### src/rtl/uart_pkg.sv
// Shared constants for the UART transmit path: FSM encodings, frame shape
// and the bit-period helper.
package uart_pkg;

    localparam logic [2:0] ST_IDLE   = 3'd0;
    localparam logic [2:0] ST_START  = 3'd1;
    localparam logic [2:0] ST_DATA   = 3'd2;
    localparam logic [2:0] ST_STOP   = 3'd3;
    localparam logic [2:0] ST_PARITY = 3'd4;

    localparam int DATA_BITS = 8;
    localparam int STOP_BITS = 1;

    // Bit period in clock cycles, truncated.
    function automatic int calc_div(input int clk_hz, input int baud);
        return clk_hz / baud;
    endfunction

endpackage

### src/rtl/tx_byte_fifo.sv
// Byte FIFO between producers and the UART serialiser: registered read data
// on pop, registered full/empty flags derived from the occupancy count.
module tx_byte_fifo #(
    parameter int DEPTH = 16
) (
    input  logic       clk_50MHz,
    input  logic       reset,
    input  logic       wr_en,
    input  logic [7:0] wr_data,
    input  logic       rd_en,
    output logic [7:0] rd_data,
    output logic       fifo_full,
    output logic       fifo_empty
);
    localparam int AW = $clog2(DEPTH);

    logic [7:0]    mem [DEPTH];
    logic [AW-1:0] wr_ptr_reg;
    logic [AW-1:0] rd_ptr_reg;
    logic [AW:0]   count_reg;
    logic [AW:0]   count_next;
    logic          full_reg;
    logic          empty_reg;
    logic [7:0]    rd_data_reg;
    logic          push;
    logic          pop;

    // A write while full is dropped even if a pop happens on the same edge.
    assign push = wr_en && !full_reg;
    assign pop  = rd_en && !empty_reg;

    always_comb begin
        count_next = count_reg;
        case ({push, pop})
            2'b10:   count_next = count_reg + 1'b1;
            2'b01:   count_next = count_reg - 1'b1;
            default: count_next = count_reg;
        endcase
    end

    always_ff @(posedge clk_50MHz or negedge reset) begin
        if (!reset) begin
            wr_ptr_reg <= '0;
            rd_ptr_reg <= '0;
            count_reg  <= '0;
            full_reg   <= 1'b0;
            empty_reg  <= 1'b1;
        end else begin
            if (push) wr_ptr_reg <= wr_ptr_reg + 1'b1;
            if (pop)  rd_ptr_reg <= rd_ptr_reg + 1'b1;
            count_reg <= count_next;
            full_reg  <= (count_next == (AW+1)'(DEPTH));
            empty_reg <= (count_next == '0);
        end
    end

    // Storage and read port kept reset-free so they map onto block RAM.
    always_ff @(posedge clk_50MHz) begin
        if (push) mem[wr_ptr_reg] <= wr_data;
        if (pop)  rd_data_reg <= mem[rd_ptr_reg];
    end

    assign rd_data    = rd_data_reg;
    assign fifo_full  = full_reg;
    assign fifo_empty = empty_reg;

endmodule

### src/rtl/uart_tx_stream.sv
// FIFO-fed 8N1 UART transmitter. Define UART_TX_PARITY_EN to insert an
// even-parity bit between the data bits and the stop bit.
module uart_tx_stream
    import uart_pkg::*;
#(
    parameter int CLK_HZ = 50_000_000,
    parameter int BAUD   = 9600,
    parameter int DEPTH  = 16
) (
    input  logic       clk_50MHz,
    input  logic       reset,
    input  logic       wr_en,
    input  logic [7:0] wr_data,
    output logic       fifo_full,
    output logic       fifo_empty,
    output logic       tx,
    output logic       busy,
    output logic       tx_done
);
    localparam int DIV = calc_div(CLK_HZ, BAUD);
    localparam int CW  = $clog2(DIV + 1);

    logic [2:0]    state_reg;
    logic [2:0]    state_next;
    logic [CW-1:0] cnt_reg;
    logic [2:0]    bit_idx_reg;
    logic [7:0]    shift_reg;
    logic          tx_reg;
    logic          busy_reg;
    logic          done_reg;
    logic [7:0]    fifo_rd_data;
    logic          pop;
    logic          cnt_done;
`ifdef UART_TX_PARITY_EN
    logic          parity_reg;
`endif

    assign pop      = (state_reg == ST_IDLE) && !fifo_empty;
    assign cnt_done = (cnt_reg == CW'(DIV - 1));

    tx_byte_fifo #(.DEPTH(DEPTH)) u_fifo (
        .clk_50MHz  (clk_50MHz),
        .reset      (reset),
        .wr_en      (wr_en),
        .wr_data    (wr_data),
        .rd_en      (pop),
        .rd_data    (fifo_rd_data),
        .fifo_full  (fifo_full),
        .fifo_empty (fifo_empty)
    );

    always_comb begin
        state_next = state_reg;
        case (state_reg)
            ST_IDLE:  if (!fifo_empty) state_next = ST_START;
            ST_START: if (cnt_done) state_next = ST_DATA;
            ST_DATA:
                if (cnt_done && bit_idx_reg == 3'(DATA_BITS - 1)) begin
`ifdef UART_TX_PARITY_EN
                    state_next = ST_PARITY;
`else
                    state_next = ST_STOP;
`endif
                end
`ifdef UART_TX_PARITY_EN
            ST_PARITY: if (cnt_done) state_next = ST_STOP;
`endif
            ST_STOP:
                if (cnt_done && bit_idx_reg == 3'(STOP_BITS - 1)) state_next = ST_IDLE;
            default:  state_next = ST_IDLE;
        endcase
    end

    // tx, busy and tx_done are registered from the current state, so the
    // line trails the FSM by one cycle; busy is stretched to cover that cycle.
    always_ff @(posedge clk_50MHz or negedge reset) begin
        if (!reset) begin
            state_reg   <= ST_IDLE;
            cnt_reg     <= '0;
            bit_idx_reg <= '0;
            shift_reg   <= '0;
            tx_reg      <= 1'b1;
            busy_reg    <= 1'b0;
            done_reg    <= 1'b0;
`ifdef UART_TX_PARITY_EN
            parity_reg  <= 1'b0;
`endif
        end else begin
            state_reg <= state_next;

            if (state_reg == ST_IDLE || cnt_done) cnt_reg <= '0;
            else                                   cnt_reg <= cnt_reg + 1'b1;

            if (state_next != state_reg) bit_idx_reg <= '0;
            else if (cnt_done)           bit_idx_reg <= bit_idx_reg + 1'b1;

            // Popped byte is valid from the first START cycle onwards.
            if (state_reg == ST_START)                  shift_reg <= fifo_rd_data;
            else if (state_reg == ST_DATA && cnt_done)  shift_reg <= {1'b0, shift_reg[7:1]};
`ifdef UART_TX_PARITY_EN
            if (state_reg == ST_START) parity_reg <= ^fifo_rd_data;
`endif

            case (state_reg)
                ST_START:  tx_reg <= 1'b0;
                ST_DATA:   tx_reg <= shift_reg[0];
`ifdef UART_TX_PARITY_EN
                ST_PARITY: tx_reg <= parity_reg;
`endif
                default:   tx_reg <= 1'b1;
            endcase

            busy_reg <= (state_reg != ST_IDLE) || (state_next != ST_IDLE);
            done_reg <= (state_reg == ST_STOP) && (state_next == ST_IDLE);
        end
    end

    assign tx      = tx_reg;
    assign busy    = busy_reg;
    assign tx_done = done_reg;

endmodule

### config.mk
export PLATFORM = asap7
export DESIGN_NAME = uart_tx_stream
export DESIGN_NICKNAME = d
export VERILOG_FILES = /design/src/rtl/uart_pkg.sv /design/src/rtl/tx_byte_fifo.sv /design/src/rtl/uart_tx_stream.sv
export SDC_FILE = /design/constraint.sdc
export NUM_CORES = 1
export LEC_CHECK = 0
export ABC_AREA = 1
export BUFFER_PORTS_ARGS = -buffer_cell BUFx4_ASAP7_75t_R
export CAP_MARGIN = 20
export CORE_UTILIZATION = 56
export CORNER = TC
export CTS_CLUSTER_DIAMETER = 8
export DETAILED_ROUTE_END_ITERATION = 6
export PLACE_DENSITY = 0.83
export SYNTH_ARGS = -nofsm -noshare
export SYNTH_HDL_FRONTEND = slang
export SYNTH_SLANG_ARGS = --single-unit
### constraint.sdc
# times in ps, capacitances in fF
create_clock -name clk_50MHz -period 900 [get_ports clk_50MHz]
set_input_delay 135 -clock clk_50MHz [delete_from_list [all_inputs] [get_ports clk_50MHz]]
set_output_delay 135 -clock clk_50MHz [all_outputs]
set_load 1 [all_outputs]
==> results.yml, run 1 <==
global_route:
  track_usage_pct: 9.71
  grt_pass1_wl_microns: 3610
  grt_max_degree: 56
  grt_pass1_vias: 7191
  overflow: 0
clock_tree:
  cts_hold_buf: 0
  htreeDepth: 4
  clock_latency_ps: 89
  cts_buffer_depth: 2
  cts_tree: "built"
  path_clk_slew_ps: 18
  cts_buffers: 17
  root_buffer: "BUFx4"
  cts_resized: 0
  cts_setup_buffers: 0
  cts_sinks: 180
synth:
  synth_area_leaders: "DFFHQNx1 (31%), AO21x1 (14%), DFFASRHQNx1 (13%)"
  ys_async_sr_fraction_pct: 24.4
  synth-warning-count: 1
  yosysTopAreaCell: "DFFHQNx1"
  postSynthAreaPerCell_sq_um: 0.134
  yosys.cell_types.count: 37
  syn-cell-area_sq_um: 127
  seq_area_frac_synth_pct: 44.2
  synthDominantCellAreaShare_pct: 31.1
  synth_seq_cells: 180
  synthCells: 951
  synth_ff_type: "DFFHQNx1"
detailed_routing:
  wl_per_cell_microns: 2.05
  via_count: 7938
  firstDrtPassIters: 4
  vias_per_cell: 7.34
  drc: 0
  ant_nets: 0
  wirelength_microns: 2220
  drt_iter0_drc: 140
layout:
  final_area_sq_um: 135
  syn_to_final_growth_pct: 5.89
  final_common_cell: "AO21x1"
  layout_common_cells: "AO21x1 (208), NOR2x1 (184), DFFHQNx1 (136)"
  final_core_util_pct: 60.5
  nNetsFinal: 972
  finalNonFillerCells: 1082
  layout-drive-gt1-share_pct: 11.5
  diodes: 0
  largest_register_ffs: 128
  fill_cells: 1045
sta:
  timing.fmax_mhz: 2240
  final-setup-viol-count: 0
  tns_ps: 0
  finalHoldViolations: 0
  timing.slew.headroom_pct: 24.7
  slew_viol_final: 0
  period_share_pct: 49.7
  fin_crit_ps: 447
  rsz0062_at_grt: "false"
  max_slew.worst_pin.slew_ps: 241
  skew_ps: 8.67
floorplanning:
  pin_count: 16
  die_w_microns: 17.1
  fp-row-count: 55
  dieArea_sq_um: 292
  die_y_microns: 17.1
  core_sq_um: 223
  start_util_pct: 57.2
placement:
  gp_congestion: 0.569
  hpwlAfterDp_microns: 1420
  dpl.cell_count: 1051
  portBuffers: 15
  placed_area_sq_um: 128
critical_path:
  end_kind: "flip-flop"
  cp_data_required_time_ps: 980
  crit_arrival_ps: 527
  path_class: "flip-flop to flip-flop"
  crit_fanout: 20
  startpoint_type: "flip-flop"
min_path:
  hp-class: "flip-flop to flip-flop"
pwr:
  fin_total_pwr_uw: 968
  max-vdd-ir-drop_mv: 2.14
  power_leakage_uw: 0.108
  p_per_area_nw_per_um2: 7170
flow_run:
  maxCapViolations: 0
status:
  status: "finished clean"
-- per-layer routing --
layer | up-vias | global-route usage, % | routed length, microns
M7 | - | 0 | 0
M6 | 0 | 0 | 0
M5 | 0 | 1.78 | 27
M4 | 30 | 2.14 | 225
M3 | 443 | 19.4 | 1100
M2 | 4356 | 24.1 | 870
M1 | 3109 | - | -
-- layout make-up --
type / count / area (sq um) / area share, %
multi-input cells: 644 / 62.1 / 46.0
well taps: 110 / 3.21 / 2.38
inverters: 57 / 2.62 / 1.94
repair buffers: 16 / 1.62 / 1.20
clock inverters: 11 / 2.45 / 1.81
clock buffers: 20 / 4.68 / 3.47
flip-flops and latches: 180 / 56.3 / 41.7
tie cells: 44 / 1.92 / 1.43
-- final timing paths --
path,endpoint,cells past startpoint,from,slack (ps)
worst min-delay path,cnt_reg[11],1,cnt_reg[11],63
worst max register to register,u_fifo.fifo_full,9,state_reg[1],453
max in group asynchronous,u_fifo.fifo_empty,1,reset,769
worst min register to register,cnt_reg[11],1,cnt_reg[11],63
worst max-delay path,u_fifo.fifo_full,9,state_reg[1],453
min in group asynchronous,cnt_reg[8],1,reset,67
-- report_power, final --
group / leakage, uW / internal, uW / switching, uW / total (uW)
Combinational: 0.0603 / 146 / 124 / 271
Sequential: 0.0385 / 398 / 75.3 / 473
Clock: 0.00911 / 121 / 103 / 224
Total: 0.108 / 665 / 303 / 968
-- critical path, stage by stage, from the launching register on --
cell and delay (ps):
DFFASRHQNx1 108, NAND3x2 89, NOR2x2 49, FAx1 89
OAI21x1 19, OAI21x1 18, NAND2x1 18, AOI21x1 15
NAND2x2 21, NOR2x2 11
-- cell usage after synthesis (2+ instances only) --
cell type    instances
AND2x2              14
NOR3x1               4
NAND2x2              2
NAND3x1              7
OA211x2              9
NOR2x1             184
OA21x2              10
OR4x1                2
DFFASRHQNx1         44
BUFx2               30
AND4x1               2
NAND2x1             39
XOR2x2              10
INVx1               52
OAI21x1             30
OR3x1               16
INVx2                4
AOI21x1             48
NOR2x2               5
AO221x1              4
DFFHQNx1           136
AO21x1             208
BUFx4f              14
OR2x2                2
AND3x1              40
BUFx3               19
BUFx6f               6
-- metrics by stage --
step	setup WS, ps	hold slack [ps]
3_3_place_gp	464	62.3
3_5_place_dp	460	63.1
5_1_grt	434	64.6
2_1_floorplan	521	59.3
6_report	453	62.9
4_1_cts	454	62.6
-- cells by family (layout without fill, tap and decap cells) --
logic type                 Yosys count  in the layout  synth area share, %
AOI/OAI and AO/OA                  309            309                 23.5
xor gates and xnor gates            12             12                 1.52
adders and majority gates            1              1                0.160
buffers and inverters              126            104                 7.02
DFF                                180            180                 44.2
other                                1             44               0.0343
and+or+nand+nor                    322            322                 23.6
No activity file was read; power rests on OpenSTA's default activity.
==> inputs of run 2 (changes only) <==
Clock period 900 ps to 420 ps, I/O delays scaled along.
==> results.yml, run 2 (same netlist as run 1, synthesis figures left out) <==
detailed_routing:
  wirelength_microns: 2220
  ant_nets: 0
  drt_iter0_drc: 197
  firstDrtPassIters: 6
  drc: 0
  via_count: 7943
  vias_per_cell: 7.29
  wl_per_cell_microns: 2.04
layout:
  nNetsFinal: 979
  layout_common_cells: "AO21x1 (208), NOR2x1 (184), DFFHQNx1 (136)"
  multi_input_area_sq_um: 62.1
  finalNonFillerCells: 1090
  final_common_cell: "AO21x1"
  area.sequential_sq_um: 56.3
  layout-drive-gt1-share_pct: 12.2
  fill_cells: 1033
  final_core_util_pct: 61.1
  syn_to_final_growth_pct: 6.82
  final_area_sq_um: 136
  largest_register_ffs: 128
  diodes: 0
critical_path:
  end_kind: "flip-flop"
  cp-startpoint: "state_reg[0]"
  cp_data_required_time_ps: 487
  crit_fanout: 8
  startpoint_type: "flip-flop"
  r2r_setup_slack_ps: 54
  crit_arrival_ps: 433
  rr_worst_depth: 9
  r2r_start: "state_reg[0]"
  reg2reg_to: "u_fifo.fifo_empty"
  path_class: "flip-flop to flip-flop"
sta:
  timing.fmax_mhz: 2730
  final-setup-viol-count: 0
  period_share_pct: 87.1
  slew_viol_final: 0
  skew_ps: 7.08
  timing.slew.headroom_pct: 50.8
  tns_ps: 0
  final.setup.worst_slack_ps: 54.2
  max_slew.worst_pin.slew_ps: 157
  fin_crit_ps: 366
  finalHoldViolations: 0
  rsz0062_at_grt: "false"
clock_tree:
  cts_buffers: 17
  cts_setup_buffers: 0
  cts_sinks: 180
  htreeDepth: 4
  cts_tree: "built"
  cts_resized: 0
  root_buffer: "BUFx4"
  cts_buffer_depth: 2
  path_clk_slew_ps: 18
  clock_latency_ps: 88
floorplanning:
  die_w_microns: 17.1
  dieArea_sq_um: 292
  die_y_microns: 17.1
  fp-row-count: 55
  start_util_pct: 57.2
  pin_count: 16
  core_sq_um: 223
pwr:
  intPower_uw: 1430
  clockPowerShare_pct: 23.3
  power_frac_comb_pct: 28.0
  switchingPower_uw: 655
  p_sw_share_pct: 31.4
  max-vdd-ir-drop_mv: 4.48
  pwr-share-seq_pct: 48.7
  power_leakage_uw: 0.110
  p_per_area_nw_per_um2: 15300
placement:
  gp_congestion: 0.570
  placed_area_sq_um: 128
  portBuffers: 15
  hpwlAfterDp_microns: 1450
  dpl.cell_count: 1057
  dp_slack_ps: 61.6
global_route:
  track_usage_pct: 9.73
  grt_pass1_wl_microns: 3640
  grt_pass1_vias: 7312
  overflow: 0
  grt_max_degree: 48
min_path:
  hp-class: "primary input to asynchronous set/reset pin"
flow_run:
  maxCapViolations: 0
status:
  status: "finished clean"
## run 2: cell types whose count changed in the layout (fill, tap and decap cells not counted), sizes merged
| cell | change |
|---|---|
| CKINVDC | +1 |
| BUF | +8 |
| INV | -1 |
## run 2: routing by layer
| layer | track usage (%) | wire (microns) | vias up |
|---|---|---|---|
| M2 | 24.2 | 860 | 4354 |
| M3 | 19.2 | 1100 | 435 |
| M5 | 1.46 | 19 | 0 |
| M6 | 0 | 0 | 0 |
| M1 | - | - | 3126 |
| M7 | 0 | 0 | - |
| M4 | 2.69 | 240 | 28 |
## run 2: final cells by class
cell class	count	share of cell area (%)
Clock buffer	21	3.52
Clock inverter	11	2.06
Inverter	57	1.93
Multi-Input combinational cell	644	45.6
Sequential cell	180	41.4
Tap cell	110	2.36
Tie cell	44	1.41
Timing Repair Buffer	23	1.71
## run 2: worst max path at each step
stage	end	slack (ps)
after global placement	u_fifo.fifo_empty	72
after detailed placement	u_fifo.fifo_empty	62
after CTS	u_fifo.fifo_empty	55
after global routing	u_fifo.fifo_empty	40
final	u_fifo.fifo_empty	54
after floorplan	u_fifo.fifo_empty	98
## run 2: stage by stage
stage / hold WS (ps) / total power [uW]
after floorplan: 36.3 / 1570
after global placement: 62.1 / 1600
after detailed placement: 63.0 / 1610
after CTS: 10.9 / 2080
after global routing: 7.73 / 2140
final: 9.77 / 2080
## run 2: power groups by stage
stage	sequential, uW	combinational [uW]	clock, uW
6_report	1010	583	486
5_1_grt	1030	613	503
4_1_cts	1020	581	487
3_5_place_dp	1030	576	0
3_3_place_gp	1030	568	0
2_1_floorplan	1010	558	0
## run 2: critical path, stage by stage, from the launching register on
cell	delay [ps]
DFFASRHQNx1	99
NAND3x2	39
NOR2x2	30
FAx1	53
INVx1	32
OAI21x1	15
OAI21x1	13
XOR2x2	41
INVx2	13
NOR2x2	10
## run 2: what timing repair did
item | 4_1_cts | 5_1_grt
hold buffers | 1 | 0
setup endpoints to repair | 0 | 0
hold endpoints to repair | 38 | 0
==> inputs of run 3 (changes only) <==
Settings changed: CORE_UTILIZATION 56 to 32, PLACE_DENSITY 0.83 to 0.57.
==> results.yml, run 3 (same netlist as run 1, synthesis figures left out) <==
critical_path:
  path_cells: "NAND3x2, NOR2x2, FAx1, INVx1, OAI21x1, OAI21x1, XOR2x2, INVx2, NOR2x2"
  cp_data_required_time_ps: 486
  max_stage_delay_ps: 98
  startpoint_type: "flip-flop"
  slowest_stage: "DFFASRHQNx1"
  crit_fanout: 8
  r2r_start: "state_reg[0]"
  path_class: "flip-flop to flip-flop"
  cp-startpoint: "state_reg[0]"
  crit_buf_inv: 2
  crit_arrival_ps: 425
  path_delay_family: "flip-flops"
  end_kind: "flip-flop"
layout:
  layout_common_cells: "AO21x1 (208), NOR2x1 (184), DFFHQNx1 (136)"
  diodes: 0
  fill_cells: 1863
  final_common_cell: "AO21x1"
  multi_input_area_sq_um: 62.1
  final_area_sq_um: 135
  area.sequential_sq_um: 56.3
  final_core_util_pct: 34.4
  largest_register_ffs: 128
  syn_to_final_growth_pct: 6.04
  nNetsFinal: 981
  layout-drive-gt1-share_pct: 12.4
clock_tree:
  cts_tree: "built"
  htreeDepth: 4
  cts_hold_buf: 1
  cts_resized: 0
  cts_setup_buffers: 0
  cts_sinks: 180
  clock_latency_ps: 88
  cts_buffer_depth: 2
  root_buffer: "BUFx4"
  path_clk_slew_ps: 17
  cts_buffers: 17
placement:
  placed_area_sq_um: 130
  hpwlAfterDp_microns: 1570
  gp_congestion: 0.546
  portBuffers: 15
global_route:
  grt_max_degree: 48
  grt_pass1_vias: 7017
  grt_pass1_wl_microns: 3740
  track_usage_pct: 6.17
  overflow: 0
floorplanning:
  die_y_microns: 22.0
  die_w_microns: 22.0
  dieArea_sq_um: 482
  fp-row-count: 73
  pin_count: 16
  start_util_pct: 32.5
  core_sq_um: 393
pwr:
  max-vdd-ir-drop_mv: 3.55
  power_leakage_uw: 0.108
  p_per_area_nw_per_um2: 14900
  fin_total_pwr_uw: 2010
sta:
  max_slew.worst_pin.slew_ps: 181
  skew_ps: 6.89
  timing.slew.headroom_pct: 43.4
  timing.fmax_mhz: 2780
  whs_ps: 8.35
  period_share_pct: 85.6
  fin_crit_ps: 359
  final-setup-viol-count: 0
  finalHoldViolations: 0
  tns_ps: 0
  rsz0062_at_grt: "false"
  slew_viol_final: 0
detailed_routing:
  firstDrtPassIters: 3
  wl_per_cell_microns: 2.13
  vias_per_cell: 6.91
  m4_length_microns: 130
  drc: 0
  via_count: 7791
  ant_nets: 0
  wirelength_microns: 2400
  m2_length_microns: 1090
  wl_m3_microns: 1150
  drt_iter0_drc: 142
min_path:
  hp-class: "primary input to asynchronous set/reset pin"
status:
  status: "finished clean"
flow_run:
  maxCapViolations: 0
## run 3: changes by cell type in the layout (fill, tap and decap cells not counted), sizes merged
cell     before  now
CKINVDC       7    1
BUF          44   49
INV          61   64
## run 3: path summary, 6_finish.rpt
kind,end,slack [ps],cells past startpoint
max in group asynchronous,u_fifo.fifo_empty,333,2
setup / recovery,u_fifo.fifo_empty,61,9
min in group clk_50MHz,u_fifo.mem[12][7],22,2
setup reg to reg,u_fifo.fifo_empty,61,9
hold reg to reg,cnt_reg[11],62,1
hold / removal,shift_reg[2],8,2
## run 3: per-stage QoR
| step | setup slack (ps) | std cells |
|---|---|---|
| 6_report | 60.7 | 1128 |
| 5_1_grt | 48.2 | 1128 |
| 4_1_cts | 59.5 | 1128 |
| 3_5_place_dp | 63.0 | 1095 |
| 3_3_place_gp | 67.6 | 1095 |
| 2_1_floorplan | 98.5 | 994 |
## run 3: per-layer routing
metal  up-vias  global-route usage [%]  share of wire (%)
M1        3128                       -                  -
M2        4392                    15.1                 46
M3         247                    12.0                 48
M4          24                    1.79                5.4
M5           0                    1.10                1.0
M6           0                       0                  0
M7           -                       0                  0
## run 3: power breakdown
group	switching, uW	internal (uW)
sequential	158	854
combinational	265	314
clock	199	221
## run 3: layout make-up
| type | count | area share, % |
|---|---|---|
| Timing Repair Buffer | 25 | 1.86 |
| Clock inverter | 8 | 0.744 |
| Clock buffer | 24 | 3.24 |
| Sequential cell | 180 | 41.7 |
| Multi-Input combinational cell | 644 | 46.0 |
| Tap cell | 146 | 3.15 |
| Tie cell | 44 | 1.42 |
| Inverter | 57 | 1.94 |
